[src/rtl/core_control_fsm_pkg.sv]
// Shared definitions for the RV32I multi-cycle control sequencer:
// state encoding, opcode constants, write-back and next-PC select encodings,
// and the legal-opcode check used at DECODE.
package core_control_fsm_pkg;

  typedef enum logic [2:0] {
    FETCH      = 3'd0,
    FETCH_WAIT = 3'd1,
    DECODE     = 3'd2,
    EXECUTE    = 3'd3,
    MEM        = 3'd4,
    MEM_WAIT   = 3'd5,
    WRITE_BACK = 3'd6,
    TRAP       = 3'd7
  } state_t;

  localparam logic [6:0] OP_LUI    = 7'b0110111;
  localparam logic [6:0] OP_AUIPC  = 7'b0010111;
  localparam logic [6:0] OP_JAL    = 7'b1101111;
  localparam logic [6:0] OP_JALR   = 7'b1100111;
  localparam logic [6:0] OP_BRANCH = 7'b1100011;
  localparam logic [6:0] OP_LOAD   = 7'b0000011;
  localparam logic [6:0] OP_STORE  = 7'b0100011;
  localparam logic [6:0] OP_IMM    = 7'b0010011;
  localparam logic [6:0] OP_REG    = 7'b0110011;
  localparam logic [6:0] OP_FENCE  = 7'b0001111;

  typedef enum logic [1:0] {
    WD_ALU = 2'd0,
    WD_MEM = 2'd1,
    WD_PC4 = 2'd2,
    WD_IMM = 2'd3
  } wd_sel_t;

  typedef enum logic [1:0] {
    PC_PLUS4  = 2'd0,
    PC_JAL    = 2'd1,
    PC_JALR   = 2'd2,
    PC_BRANCH = 2'd3
  } pc_sel_t;

  // SYSTEM (ecall/ebreak/csr) is deliberately absent: it traps.
  function automatic logic is_legal_opcode(input logic [6:0] op);
    case (op)
      OP_LUI, OP_AUIPC, OP_JAL, OP_JALR, OP_BRANCH,
      OP_LOAD, OP_STORE, OP_IMM, OP_REG, OP_FENCE: return 1'b1;
      default:                                      return 1'b0;
    endcase
  endfunction

endpackage

[src/rtl/core_control_fsm_if.sv]
// Control bundle between the sequencer and the datapath.
// Datapath -> sequencer: run, opcode, funct3, branch_taken.
// Sequencer -> datapath: fetch/IR strobes, RF read/write, ALU latch,
// data-memory strobes and size, write-back/next-PC selects, illegal flag,
// retired-instruction count.
interface core_control_fsm_if #(
  parameter int unsigned RETIRE_W = 32
);
  logic                run;
  logic [6:0]          opcode;
  logic [2:0]          funct3;
  logic                branch_taken;
  logic                imem_en;
  logic                ir_load;
  logic                rf_rd_en;
  logic                alu_en;
  logic                dmem_addr_load;
  logic                dmem_wren;
  logic [2:0]          dmem_funct3;
  logic                rf_wren;
  logic [1:0]          rf_wd_sel;
  logic                pc_load;
  logic [1:0]          pc_sel;
  logic                illegal_instr;
  logic [RETIRE_W-1:0] retired_count;

  modport master (
    input  run, opcode, funct3, branch_taken,
    output imem_en, ir_load, rf_rd_en, alu_en, dmem_addr_load, dmem_wren,
           dmem_funct3, rf_wren, rf_wd_sel, pc_load, pc_sel, illegal_instr,
           retired_count
  );

  modport slave (
    output run, opcode, funct3, branch_taken,
    input  imem_en, ir_load, rf_rd_en, alu_en, dmem_addr_load, dmem_wren,
           dmem_funct3, rf_wren, rf_wd_sel, pc_load, pc_sel, illegal_instr,
           retired_count
  );
endinterface

[src/rtl/core_control_fsm_mem_wait_counter.sv]
// Loadable down-counter shared by the instruction-fetch and data-load waits.
// Ports: clk, reset (async, active-high), load/load_val (preset),
// done (count has reached zero). Counts down to zero and stays there.
module mem_wait_counter #(
  parameter int unsigned WIDTH = 2
) (
  input  logic             clk,
  input  logic             reset,
  input  logic             load,
  input  logic [WIDTH-1:0] load_val,
  output logic             done
);
  logic [WIDTH-1:0] cnt;

  always_ff @(posedge clk or posedge reset) begin
    if (reset)            cnt <= '0;
    else if (load)        cnt <= load_val;
    else if (cnt != '0)   cnt <= cnt - 1'b1;
  end

  assign done = (cnt == '0);
endmodule

[src/rtl/core_control_fsm.sv]
// Multi-cycle RV32I control sequencer: FETCH, FETCH_WAIT, DECODE, EXECUTE,
// MEM, MEM_WAIT, WRITE_BACK, plus a TRAP state left only through reset.
// Ports: clk, reset (async, active-high), bus (control bundle, master side).
// MEM_LATENCY (1..4) sets the length of both wait states.
// Strobes are decoded from the current state and the latched opcode/funct3/
// branch result; all of them are 0 while reset is high.
module core_control_fsm
  import core_control_fsm_pkg::*;
#(
  parameter int unsigned MEM_LATENCY = 1,
  parameter int unsigned RETIRE_W    = 32
) (
  input  logic               clk,
  input  logic               reset,
  core_control_fsm_if.master bus
);
  localparam int unsigned     CNT_W     = 2;
  localparam logic [CNT_W-1:0] WAIT_INIT = CNT_W'(MEM_LATENCY - 1);

  state_t              state;
  logic [6:0]          op_q;
  logic [2:0]          f3_q;
  logic                taken_q;
  logic                illegal_q;
  logic [RETIRE_W-1:0] retired_q;
  logic                cnt_load;
  logic                cnt_done;

  assign cnt_load = ((state == FETCH) && bus.run) ||
                    ((state == MEM) && (op_q == OP_LOAD));

  mem_wait_counter #(.WIDTH(CNT_W)) u_wait (
    .clk      (clk),
    .reset    (reset),
    .load     (cnt_load),
    .load_val (WAIT_INIT),
    .done     (cnt_done)
  );

  always_ff @(posedge clk or posedge reset) begin
    if (reset) begin
      state     <= FETCH;
      op_q      <= '0;
      f3_q      <= '0;
      taken_q   <= 1'b0;
      illegal_q <= 1'b0;
      retired_q <= '0;
    end else begin
      case (state)
        FETCH:      if (bus.run) state <= FETCH_WAIT;
        FETCH_WAIT: if (cnt_done) state <= DECODE;
        DECODE: begin
          op_q <= bus.opcode;
          f3_q <= bus.funct3;
          if (is_legal_opcode(bus.opcode)) begin
            state <= EXECUTE;
          end else begin
            state     <= TRAP;
            illegal_q <= 1'b1;
          end
        end
        EXECUTE: begin
          taken_q <= (op_q == OP_BRANCH) && bus.branch_taken;
          state   <= ((op_q == OP_LOAD) || (op_q == OP_STORE)) ? MEM : WRITE_BACK;
        end
        MEM:        state <= (op_q == OP_LOAD) ? MEM_WAIT : WRITE_BACK;
        MEM_WAIT:   if (cnt_done) state <= WRITE_BACK;
        WRITE_BACK: begin
          retired_q <= retired_q + 1'b1;
          state     <= FETCH;
        end
        TRAP:       state <= TRAP;
        default:    state <= FETCH;
      endcase
    end
  end

  logic       imem_en_c, ir_load_c, rf_rd_en_c, alu_en_c;
  logic       dmem_addr_load_c, dmem_wren_c, rf_wren_c, pc_load_c;
  logic [2:0] dmem_funct3_c;
  wd_sel_t    rf_wd_sel_c;
  pc_sel_t    pc_sel_c;

  always_comb begin
    imem_en_c        = 1'b0;
    ir_load_c        = 1'b0;
    rf_rd_en_c       = 1'b0;
    alu_en_c         = 1'b0;
    dmem_addr_load_c = 1'b0;
    dmem_wren_c      = 1'b0;
    dmem_funct3_c    = '0;
    rf_wren_c        = 1'b0;
    rf_wd_sel_c      = WD_ALU;
    pc_load_c        = 1'b0;
    pc_sel_c         = PC_PLUS4;
    case (state)
      // run is combinational here, so reset must gate it explicitly.
      FETCH:      imem_en_c  = bus.run & ~reset;
      FETCH_WAIT: ir_load_c  = cnt_done;
      DECODE:     rf_rd_en_c = 1'b1;
      EXECUTE:    alu_en_c   = 1'b1;
      MEM: begin
        dmem_addr_load_c = 1'b1;
        dmem_wren_c      = (op_q == OP_STORE);
        dmem_funct3_c    = f3_q;
      end
      MEM_WAIT:   dmem_funct3_c = f3_q;
      WRITE_BACK: begin
        pc_load_c = 1'b1;
        rf_wren_c = !((op_q == OP_STORE) || (op_q == OP_BRANCH) || (op_q == OP_FENCE));
        case (op_q)
          OP_LOAD:          rf_wd_sel_c = WD_MEM;
          OP_JAL, OP_JALR:  rf_wd_sel_c = WD_PC4;
          OP_LUI:           rf_wd_sel_c = WD_IMM;
          default:          rf_wd_sel_c = WD_ALU;
        endcase
        case (op_q)
          OP_JAL:    pc_sel_c = PC_JAL;
          OP_JALR:   pc_sel_c = PC_JALR;
          OP_BRANCH: pc_sel_c = taken_q ? PC_BRANCH : PC_PLUS4;
          default:   pc_sel_c = PC_PLUS4;
        endcase
      end
      default: ;
    endcase
  end

  assign bus.imem_en        = imem_en_c;
  assign bus.ir_load        = ir_load_c;
  assign bus.rf_rd_en       = rf_rd_en_c;
  assign bus.alu_en         = alu_en_c;
  assign bus.dmem_addr_load = dmem_addr_load_c;
  assign bus.dmem_wren      = dmem_wren_c;
  assign bus.dmem_funct3    = dmem_funct3_c;
  assign bus.rf_wren        = rf_wren_c;
  assign bus.rf_wd_sel      = rf_wd_sel_c;
  assign bus.pc_load        = pc_load_c;
  assign bus.pc_sel         = pc_sel_c;
  assign bus.illegal_instr  = illegal_q;
  assign bus.retired_count  = retired_q;
endmodule

[src/flat_wrapper.sv]
// flat-port wrapper written by rule: the top's interface ports become plain ports
module core_control_fsm_flat import core_control_fsm_pkg::*;
#(
  parameter int unsigned MEM_LATENCY = 1,
  parameter int unsigned RETIRE_W    = 32
)
  (clk, reset, bus_run, bus_opcode, bus_funct3, bus_branch_taken, bus_imem_en, bus_ir_load, bus_rf_rd_en, bus_alu_en, bus_dmem_addr_load, bus_dmem_wren, bus_dmem_funct3, bus_rf_wren, bus_rf_wd_sel, bus_pc_load, bus_pc_sel, bus_illegal_instr, bus_retired_count);
  core_control_fsm_if #(.RETIRE_W(RETIRE_W)) bus_i ();
  input  logic clk;
  input  logic reset;
  input wire logic [$bits(bus_i.run)-1:0] bus_run;
  input wire logic [$bits(bus_i.opcode)-1:0] bus_opcode;
  input wire logic [$bits(bus_i.funct3)-1:0] bus_funct3;
  input wire logic [$bits(bus_i.branch_taken)-1:0] bus_branch_taken;
  output wire logic [$bits(bus_i.imem_en)-1:0] bus_imem_en;
  output wire logic [$bits(bus_i.ir_load)-1:0] bus_ir_load;
  output wire logic [$bits(bus_i.rf_rd_en)-1:0] bus_rf_rd_en;
  output wire logic [$bits(bus_i.alu_en)-1:0] bus_alu_en;
  output wire logic [$bits(bus_i.dmem_addr_load)-1:0] bus_dmem_addr_load;
  output wire logic [$bits(bus_i.dmem_wren)-1:0] bus_dmem_wren;
  output wire logic [$bits(bus_i.dmem_funct3)-1:0] bus_dmem_funct3;
  output wire logic [$bits(bus_i.rf_wren)-1:0] bus_rf_wren;
  output wire logic [$bits(bus_i.rf_wd_sel)-1:0] bus_rf_wd_sel;
  output wire logic [$bits(bus_i.pc_load)-1:0] bus_pc_load;
  output wire logic [$bits(bus_i.pc_sel)-1:0] bus_pc_sel;
  output wire logic [$bits(bus_i.illegal_instr)-1:0] bus_illegal_instr;
  output wire logic [$bits(bus_i.retired_count)-1:0] bus_retired_count;
  assign bus_i.run = bus_run;
  assign bus_i.opcode = bus_opcode;
  assign bus_i.funct3 = bus_funct3;
  assign bus_i.branch_taken = bus_branch_taken;
  assign bus_imem_en = bus_i.imem_en;
  assign bus_ir_load = bus_i.ir_load;
  assign bus_rf_rd_en = bus_i.rf_rd_en;
  assign bus_alu_en = bus_i.alu_en;
  assign bus_dmem_addr_load = bus_i.dmem_addr_load;
  assign bus_dmem_wren = bus_i.dmem_wren;
  assign bus_dmem_funct3 = bus_i.dmem_funct3;
  assign bus_rf_wren = bus_i.rf_wren;
  assign bus_rf_wd_sel = bus_i.rf_wd_sel;
  assign bus_pc_load = bus_i.pc_load;
  assign bus_pc_sel = bus_i.pc_sel;
  assign bus_illegal_instr = bus_i.illegal_instr;
  assign bus_retired_count = bus_i.retired_count;
  core_control_fsm #(.MEM_LATENCY(MEM_LATENCY), .RETIRE_W(RETIRE_W)) u_core (.clk(clk), .reset(reset), .bus(bus_i));
endmodule
[config.mk]
export PLATFORM = ihp-sg13g2
export DESIGN_NAME = core_control_fsm_flat
export DESIGN_NICKNAME = d
export VERILOG_FILES = /design/src/rtl/core_control_fsm_pkg.sv /design/src/rtl/core_control_fsm_if.sv /design/src/rtl/core_control_fsm_mem_wait_counter.sv /design/src/rtl/core_control_fsm.sv /design/src/flat_wrapper.sv
export SDC_FILE = /design/constraint.sdc
export NUM_CORES = 1
export LEC_CHECK = 0
export ABC_AREA = 0
export BUFFER_PORTS_ARGS = -buffer_cell sg13g2_buf_1
export CORE_MARGIN = 18
export CORE_UTILIZATION = 28
export CTS_BUF_LIST = sg13g2_buf_2
export DETAILED_ROUTE_END_ITERATION = 10
export SYNTH_ARGS = -nofsm -noshare
export SYNTH_HDL_FRONTEND = slang
export SYNTH_SLANG_ARGS = --single-unit
export TNS_END_PERCENT = 20
[constraint.sdc]
create_clock -name clk -period 1.71 [get_ports clk]
set_input_delay 0.342 -clock clk [delete_from_list [all_inputs] [get_ports clk]]
set_output_delay 0.342 -clock clk [all_outputs]
set_load 0.01 [all_outputs]
==> impl_metrics.yaml, run 1 <==
timing:
  setup_viol: 0
  tns_ps: 0
  drv_fanout: 0
  final_hold_viol_count: 0
  rsz0062_at_grt: "false"
  maxSlewHeadroom: 0.857
  tightest_slew_ps: 358
  hold_slack_ps: 262
  fin_worst_skew_ps: 7.41
  slew_viol_final: 0
  fin_crit_sh: 0.921
  max_freq_mhz: 635
  finalCriticalPeriod_ps: 1570
power_and_ir_drop:
  p_per_area_mw_per_mm2: 621
  leakage_nw: 641
  ir_worst_vdd_uv: 10800
  design_power_total_mw: 3.01
critical_path:
  crit_path_cell_trace: "nand3b_1 -> buf_2 -> inv_2 -> nand4_1 -> buf_1 -> a21oi_1 -> buf_1"
  critical-path-slowest-cell: "dfrbpq_2"
  critPathMaxStageDelay_ps: 220
  cp-end-kind: "output port"
  cp_common_cell: "buf_1"
  cp-start-kind: "flip-flop"
  cp.arrival_ps: 1230
  crit_required_ps: 1370
  criticalPathCategory: "flip-flop to output port"
  critPathMaxFanout: 6
floorplan:
  pin_count: 62
  dieArea_sq_mm: 0.0254
  tap_cells: 0
  die_y_microns: 159
  core_area_sq_mm: 0.0149
  start_util: 0.287
  die_x_microns: 159
  core.rowCount: 32
grt:
  grt_max_degree: 9
  antenna_found_initial: 0
  grt_pass1_vias: 1874
  grt_pass1_wl_microns: 12500
  grt_overflow: 0
  grt_usage: 0.0440
routing:
  drc: 0
  drt_iter0_markers: 44
  detail_route.first_pass.iterations: 4
  totalWireLength_microns: 8040
  dr_total_vias: 1780
  via_per_inst: 5.84
  routedWlPerCell_microns: 26.4
  final_antenna_net_count: 0
worst_hold_path:
  min_path_type: "input pin to flip-flop"
yosys:
  syn-num-nets: 234
  syn_area_sq_mm: 0.00426
  syn-instance-count: 220
  synth_warnings: 1
  ys_top_cells_by_area: "dfrbpq_1 56%, xnor2_1 8.2%, mux2_1 3.8%"
  yosysSeqAreaShare: 0.563
  synth_top_cell_by_area: "dfrbpq_1"
  ys.flop_type: "dfrbpq_1"
  ys_ff_latch: 49
  syn_area_per_cell_sq_um: 19.4
  synth_top_area_frac: 0.563
  yosysUniqueCellTypes: 27
clock_tree:
  cts-htree-levels: 3
  cts.sinks: 49
  cts_made_buffers: 9
  root_buffer: "buf_2"
  cts_tree: "built"
  cts.reportedPaths.clkPinSlew_ps: 80
  insertion_delay_ps: 260
  hold_buffers: 0
  clk_path_buf_depth: 2
finish:
  num-fill-cells: 982
  syn2layout_area_growth_pct: 13.9
  drive_gt1_frac: 0.0557
  final_area_sq_mm: 0.00485
  final_nets: 314
  stdcell_count: 305
  diodes: 0
placed_design:
  hpwl_microns: 6320
  place_inst: 288
  io_buffer_count: 61
  dpl_cell_area_sq_mm: 0.00472
  place.gp.congestion: 0.507
job:
  max_cap_violations: 0
outcome:
  status: "finished, final reports clean"
[cell usage in the layout (no fill, tap or decap), types with 6 or more instances in the layout]
master    Yosys  layout
and2_1        6       6
nor2_1       12      11
o21ai_1       6       6
a21oi_1       9       9
inv_1         8      13
nand3_1      17      17
nand2_1      20      20
xor2_1        8       8
mux2_1        9       9
and3_1        7       7
buf_2         0      11
buf_1         2      72
nor3_1        6       6
xnor2_1      24      24
dfrbpq_1     49      48
nand4_1       8       8
[worst max-delay path: cells and delay by family (launching register included)]
kind / cells / cell delay [ps]
compound gates: 1 / 60
simple gates: 2 / 270
buf+inv: 4 / 430
flops: 1 / 220
[per-layer routing]
layer   up-vias  global-route usage  share of wire  routed length [microns]
Metal1      958                   -              -                        -
Metal2      805               0.107           0.52                     4200
Metal3       15              0.0731           0.47                     3770
Metal4        2                   0         0.0065                       52
Metal5        -                   0         0.0022                       18
[stage by stage]
step,setup WS [ps],util
floorplan,360,-
global placement,326,0.317
detailed placement,273,0.317
CTS,46.6,0.326
global route,23.7,0.327
finish,135,0.327
[cell type report]
type                    count  area, sq um  area share
clock buffers               9         81.6      0.0168
repair buffers             75          555       0.114
flip-flops and latches     49         2400       0.495
multi-input cells         157         1730       0.356
clock inverters             7         38.1     0.00785
inverters                   8         47.2     0.00972
[Yosys cell counts, types with 7 or more instances]
library cell / instances
xnor2_1: 24
nand3_1: 17
nand2_1: 20
xor2_1: 8
and3_1: 7
a21oi_1: 9
dfrbpq_1: 49
nand4_1: 8
mux2_1: 9
inv_1: 8
nor2_1: 12
[report_power, final]
group,switching [mW],internal (mW),total [mW]
Combinational,0.376,0.303,0.679
Clock,0.247,0.117,0.365
Sequential,0.138,1.83,1.97
[flip-flops by register name (all words and copies together), names as in the netlist]
register,flops
u_core.state,3
u_core.op_q,7
u_core.f3_q,3
u_core.taken_q,1
u_core.bus.illegal_instr,1
u_core.bus.retired_count,32
u_core.u_wait.cnt,2
[path summary, 6_finish.rpt]
check	from	to	slack, ps	cells past startpoint
max	u_core.state[2]$_DFFE_PP0P_	bus_pc_sel[0]	140	7
min	bus_opcode[5]	u_core.op_q[5]$_DFFE_PP0P_	260	3
max reg2reg	u_core.bus.retired_count[0]$_DFFE_PP0P_	u_core.bus.retired_count[31]$_DFFE_PP0P_	290	5
min reg2reg	u_core.bus.retired_count[31]$_DFFE_PP0P_	u_core.bus.retired_count[31]$_DFFE_PP0P_	290	1
max in group asynchronous	reset	u_core.op_q[6]$_DFFE_PP0P_	850	4
min in group asynchronous	reset	u_core.bus.retired_count[29]$_DFFE_PP0P_	340	2
[kinds of logic after synthesis]
logic type,synth area share
multiplexers,0.0383
XOR/XNOR,0.109
AND/OR/NAND/NOR,0.215
flip-flops,0.563
buffers and inverters,0.0315
AO/OA/AOI/OAI,0.0426
[timing repair]
| action | CTS | global route |
|---|---|---|
| gates cloned | 0 | 0 |
| gates resized for setup | 1 | 3 |
| setup buffers | 0 | 1 |
| pin swaps | 1 | 0 |
| setup endpoints to repair | 1 | 3 |
(Power assumes the default switching activity.)
==> inputs of run 2 (changes only) <==
--- a/config.mk
+++ b/config.mk
@@ -13,5 +13,6 @@
 export DETAILED_ROUTE_END_ITERATION = 10
 export SYNTH_ARGS = -nofsm -noshare
 export SYNTH_HDL_FRONTEND = slang
+export SYNTH_HIERARCHICAL = 1
 export SYNTH_SLANG_ARGS = --single-unit
 export TNS_END_PERCENT = 20
==> run 2 against run 1 <==
- global-route usage is 0.13 points lower
- highest routed layer is now Metal4
- core utilization up 0.30 points
- largest cell class unchanged
- die area up 0.69%
- design area is 1.3% higher
- combinational power rose by 1%
- sequential share of layout area decreased by 0.64 points
- non-clock buffer count grew 3
- via count is 1.3% higher
- largest power group unchanged
- setup slack improved by 28 ps
==> impl_metrics.yaml, run 2 <==
floorplan:
  dieArea_sq_mm: 0.0256
  core.rowCount: 32
  core_area_sq_mm: 0.0149
  start_util: 0.288
  die_y_microns: 160
  die_x_microns: 160
  tap_cells: 0
  pin_count: 62
placed_design:
  pre_cts_ws_ps: 232
  place_inst: 297
  io_buffer_count: 61
  place.gp.congestion: 0.527
  hpwl_microns: 6130
power_and_ir_drop:
  ir_worst_vdd_uv: 2960
  design_power_total_mw: 3.07
  leakage_nw: 642
  p_per_area_mw_per_mm2: 624
yosys:
  ys.flop_type: "dfrbpq_1"
  synth_top_cell_by_area: "dfrbpq_1"
  ys_ff_latch: 49
  ys_top_cells_by_area: "dfrbpq_1 56%, xnor2_1 9.1%, mux2_1 4.2%"
  syn-instance-count: 224
  synth_warnings: 5
  synth_commonest_cells: "49 x dfrbpq_1, 27 x xnor2_1, 16 x nor2_1"
  yosysUniqueCellTypes: 29
  yosysSeqAreaShare: 0.558
  syn_area_sq_mm: 0.00430
  synth_top_area_frac: 0.558
  syn_area_per_cell_sq_um: 19.2
  synth.most_common_cell: "dfrbpq_1"
grt:
  grt_usage: 0.0427
  grt_pass1_wl_microns: 12200
  grt_max_degree: 9
  grt_pass1_vias: 1881
  antenna_found_initial: 0
  grt_overflow: 0
critical_path:
  cp.arrival_ps: 1200
  criticalPathCategory: "flip-flop to output port"
  critPathMaxFanout: 8
  crit_required_ps: 1370
  cp-end-kind: "output port"
  cp-start-kind: "flip-flop"
outcome:
  status: "finished, final reports clean"
finish:
  final_nets: 322
  largest_reg_flops: 32
  num-fill-cells: 978
  final_common_cell: "buf_1"
  final_cell_mix: "77 x buf_1, 48 x dfrbpq_1, 27 x xnor2_1, 18 x inv_1, 16 x nor2_1"
  stdcell_count: 313
  syn2layout_area_growth_pct: 14.4
  drive_gt1_frac: 0.0447
  diodes: 0
timing:
  slew_viol_final: 0
  layout_setup_ws_ps: 164
  tightest_slew_ps: 275
  finalCriticalPeriod_ps: 1550
  setup_viol: 0
  rsz0062_at_grt: "false"
  drv_fanout: 0
  fin_worst_skew_ps: 11.0
  final_hold_viol_count: 0
  tns_ps: 0
  fin_crit_sh: 0.904
  max_freq_mhz: 647
  maxSlewHeadroom: 0.890
job:
  max_cap_violations: 0
routing:
  routedWlPerCell_microns: 24.8
  detail_route.first_pass.iterations: 4
  via_per_inst: 5.76
  dr_total_vias: 1803
  drt_iter0_markers: 85
  final_antenna_net_count: 0
  drc: 0
  totalWireLength_microns: 7750
clock_tree:
  postCtsSetupBuffers: 0
  cts-htree-levels: 3
  root_buffer: "buf_2"
  hold_buffers: 0
  cts.reportedPaths.clkPinSlew_ps: 70
  insertion_delay_ps: 270
  cts.sinks: 49
  clk_path_buf_depth: 2
  cts_tree: "built"
  cts_made_buffers: 9
worst_hold_path:
  min_path_type: "input pin to flip-flop"
run 2: cell types whose count changed in the layout (fill, tap and decap cells not counted), sizes merged, moves of 4 or more:
cell,previous run,this run
and3,7,3
nor3,6,11
nor2,12,16
nand2,20,13
run 2: final timing paths:
check	start	to	slack [ps]	depth (start not counted)
max in group asynchronous	reset	u_core/bus.retired_count[17]$_DFFE_PP0P_	790	4
min in group asynchronous	reset	u_core/u_wait/cnt[1]$_DFFE_PP0P_	290	2
setup reg to reg	u_core/bus.retired_count[1]$_DFFE_PP0P_	u_core/bus.retired_count[28]$_DFFE_PP0P_	210	6
setup / recovery	u_core/state[0]$_DFFE_PP0P_	bus_pc_sel[1]	160	5
hold / removal	bus_funct3[1]	u_core/f3_q[1]$_DFFE_PP0P_	260	2
hold reg to reg	u_core/bus.retired_count[31]$_DFFE_PP0P_	u_core/bus.retired_count[31]$_DFFE_PP0P_	290	1
run 2: cell type report:
cell class,count,area (sq um),area share
clock buffers,9,81.6,0.0166
clock inverters,7,38.1,0.00775
inverters,11,59.9,0.0122
multi-input cells,157,1750,0.355
flip-flops and latches,49,2400,0.489
tie cells,2,14.5,0.00295
repair buffers,78,573,0.117
run 2: critical path, cell delays in order (launching register included):
cell and delay, ps:
dfrbpq_2 240, nand3b_1 140, buf_4 120, buf_1 120, nor4_1 180, buf_1 140
run 2: logic make-up after synthesis:
logic type,share of synthesized area
AND/OR/NAND/NOR,0.220
buffers and inverters,0.0333
other,0.00169
XOR/XNOR,0.108
AO/OA/AOI/OAI,0.0367
multiplexers,0.0422
flip-flops,0.558
run 2: power breakdown:
group	switching (mW)	internal (mW)
sequential	0.151	1.85
clock	0.254	0.117
combinational	0.350	0.338
run 2: what timing repair did:
| action | 4_1_cts | 5_1_grt |
|---|---|---|
| setup endpoints to repair | 0 | 3 |
| hold endpoints to repair | 0 | 0 |
| resized for setup | 0 | 3 |
run 2: metal layers:
| layer | part of all wire | up-vias | wire length [microns] | global-route usage |
|---|---|---|---|---|
| Metal1 | - | 975 | - | - |
| Metal4 | 0.0081 | 0 | 63 | 0 |
| Metal5 | 0 | - | 0 | 0 |
| Metal2 | 0.49 | 818 | 3800 | 0.0992 |
| Metal3 | 0.50 | 10 | 3890 | 0.0742 |
run 2: through the flow:
step | utilization | cell area [sq um] | hold slack, ps
3_3_place_gp | 0.321 | 4790 | 271
5_1_grt | 0.330 | 4920 | 224
4_1_cts | 0.329 | 4910 | 236
3_5_place_dp | 0.321 | 4790 | 273
6_report | 0.330 | 4920 | 261
2_1_floorplan | - | 4310 | 280
==> inputs of run 3 (changes only) <==
--- a/config.mk
+++ b/config.mk
@@ -7,6 +7,7 @@
 export LEC_CHECK = 0
 export ABC_AREA = 0
 export BUFFER_PORTS_ARGS = -buffer_cell sg13g2_buf_1
+export CORE_ASPECT_RATIO = 0.9
 export CORE_MARGIN = 18
 export CORE_UTILIZATION = 28
 export CTS_BUF_LIST = sg13g2_buf_2
==> run 3 against run 2 <==
- setup slack better by 12 ps
- sequential power about the same
- combinational power down 2%
- non-clock buffer count down 1
- die area about the same
- clock power down 2%
- worst hold slack worse by 12 ps
- sequential share of layout area up 0.13 points
- routed wire length down 2.0%
- highest routed layer unchanged
- final cell count down 0.32%
- power down 1.1%
- critical endpoint is now bus_rf_wd_sel[0]
==> impl_metrics.yaml, run 3 (synthesis gave the netlist of run 2 again) <==
routing:
  metal2_length_microns: 3850
  drc: 0
  totalWireLength_microns: 7600
  dr_wl_metal4_microns: 85
  via_per_inst: 5.67
  dr_total_vias: 1768
  drt_iter0_markers: 43
  routedWlPerCell_microns: 24.3
  metal3_length_microns: 3660
  detail_route.first_pass.iterations: 4
  final_antenna_net_count: 0
finish:
  final_cell_mix: "77 x buf_1, 49 x dfrbpq_1, 27 x xnor2_1, 18 x inv_1, 16 x nor2_1"
  largest_reg_flops: 32
  multi_input_area_sq_mm: 0.00175
  syn2layout_area_growth_pct: 14.0
  ff_latch_area_sq_mm: 0.00240
  diodes: 0
  final_common_cell: "buf_1"
  drive_gt1_frac: 0.0385
  num-fill-cells: 992
  final_nets: 321
  final_area_sq_mm: 0.00490
floorplan:
  pin_count: 62
  dieArea_sq_mm: 0.0256
  tap_cells: 0
  die_y_microns: 154
  start_util: 0.291
  die_x_microns: 167
  core_area_sq_mm: 0.0148
  core.rowCount: 30
grt:
  grt.busiest_layer: "Metal2"
  grt_pass1_wl_microns: 11900
  use_metal4: 0
  grt_pass1_vias: 1844
  grt_usage: 0.0416
  gr-usage-metal2: 0.0977
  use_metal3: 0.0715
  grt_overflow: 0
  grt_max_degree: 9
  antenna_found_initial: 0
critical_path:
  path_buf_inv: 1
  rrSetupSlack_ps: 200
  critPathMaxFanout: 6
  critPathMaxStageDelay_ps: 240
  critical-path-slowest-cell: "dfrbpq_1"
  crit_path_cell_trace: "or3_1 -> nor4_1 -> nor2_1 -> nor2_1 -> buf_1"
  critPathTopFamily: "simple AND/OR/NAND/NOR gates"
  cp-end-kind: "output port"
  crit_required_ps: 1370
  cp_common_cell: "nor2_1"
  cp-start-kind: "flip-flop"
  criticalPathCategory: "flip-flop to output port"
  cp.arrival_ps: 1190
placed_design:
  hpwl_microns: 6100
  place.gp.congestion: 0.529
  io_buffer_count: 61
  pre_cts_ws_ps: 212
  dpl_cell_area_sq_mm: 0.00477
job:
  max_cap_violations: 0
timing:
  slew_viol_final: 0
  final_hold_viol_count: 0
  drv_fanout: 0
  hold_slack_ps: 249
  rsz0062_at_grt: "false"
  fin_worst_skew_ps: 9.37
  setup_viol: 0
  tightest_slew_ps: 288
  finalCriticalPeriod_ps: 1530
  max_freq_mhz: 652
  maxSlewHeadroom: 0.885
  layout_setup_ws_ps: 176
  tns_ps: 0
  fin_crit_sh: 0.897
power_and_ir_drop:
  p_sw_frac: 0.242
  p_sw_mw: 0.733
  ir_worst_vdd_uv: 5440
  leakage_nw: 628
  pwr-share-seq: 0.658
  p_clk_frac: 0.121
  intPower_mw: 2.30
  design_power_total_mw: 3.03
  p_per_area_mw_per_mm2: 619
  p_comb_frac: 0.222
clock_tree:
  postCtsSetupBuffers: 0
  clk_path_buf_depth: 2
  cts-htree-levels: 3
  cts_resized: 0
  cts.sinks: 49
  insertion_delay_ps: 270
  hold_buffers: 0
  root_buffer: "buf_2"
  cts.reportedPaths.clkPinSlew_ps: 80
  cts_tree: "built"
  cts_made_buffers: 9
outcome:
  status: "finished, final reports clean"
worst_hold_path:
  min_path_type: "input pin to flip-flop"
[run 3: changes by cell type in the layout (fill, tap and decap cells not counted)]
| cell | delta |
|---|---|
| buf_4 | -1 |
| dfrbpq_1 | +1 |
| dfrbpq_2 | -1 |
[run 3: worst paths after layout]
path / from / endpoint / cells after the start
worst max register to register: u_core/state[0]$_DFFE_PP0P_ / u_core/bus.retired_count[26]$_DFFE_PP0P_ / 7
worst min register to register: u_core/bus.retired_count[31]$_DFFE_PP0P_ / u_core/bus.retired_count[31]$_DFFE_PP0P_ / 1
worst min-delay path: bus_branch_taken / u_core/taken_q$_DFFE_PP0P_ / 3
min in group asynchronous: reset / u_core/u_wait/cnt[0]$_DFFE_PP0P_ / 2
max in group asynchronous: reset / u_core/bus.retired_count[12]$_DFFE_PP0P_ / 4
worst max-delay path: u_core/op_q[3]$_DFFE_PP0P_ / bus_rf_wd_sel[0] / 5
[run 3: routing by layer]
metal	vias up	share of wire
Metal1	969	-
Metal2	778	0.51
Metal3	21	0.48
Metal4	0	0.011
Metal5	-	0
[run 3: worst register-to-register path, stage delays in order (launching register included)]
cell and delay (ps):
dfrbpq_1 250, nand3b_1 140, buf_1 110, or4_1 270, nor3_2 240, buf_1 170
nand3_1 110, xnor2_1 110
[run 3: stage by stage]
| stage | utilization | instances |
|---|---|---|
| after floorplan | - | 225 |
| after CTS | 0.332 | 311 |
| after global routing | 0.332 | 312 |
| final | 0.332 | 312 |
| after detailed placement | 0.324 | 295 |
| after global placement | 0.324 | 295 |
[run 3: final cells by class]
cell class	count	area share
inverters	11	0.0122
multi-input cells	157	0.357
clock buffers	9	0.0167
clock inverters	7	0.00777
tie cells	2	0.00296
repair buffers	77	0.114
flip-flops and latches	49	0.490
[run 3: power by group through the flow]
| stage | clock [mW] | sequential, mW | combinational, mW |
|---|---|---|---|
| 3_5_place_dp | 0 | 2.03 | 0.677 |
| 6_report | 0.366 | 2.00 | 0.672 |
| 3_3_place_gp | 0 | 2.02 | 0.669 |
| 5_1_grt | 0.437 | 2.02 | 0.758 |
| 2_1_floorplan | 0 | 2.01 | 0.522 |
| 4_1_cts | 0.391 | 2.00 | 0.679 |
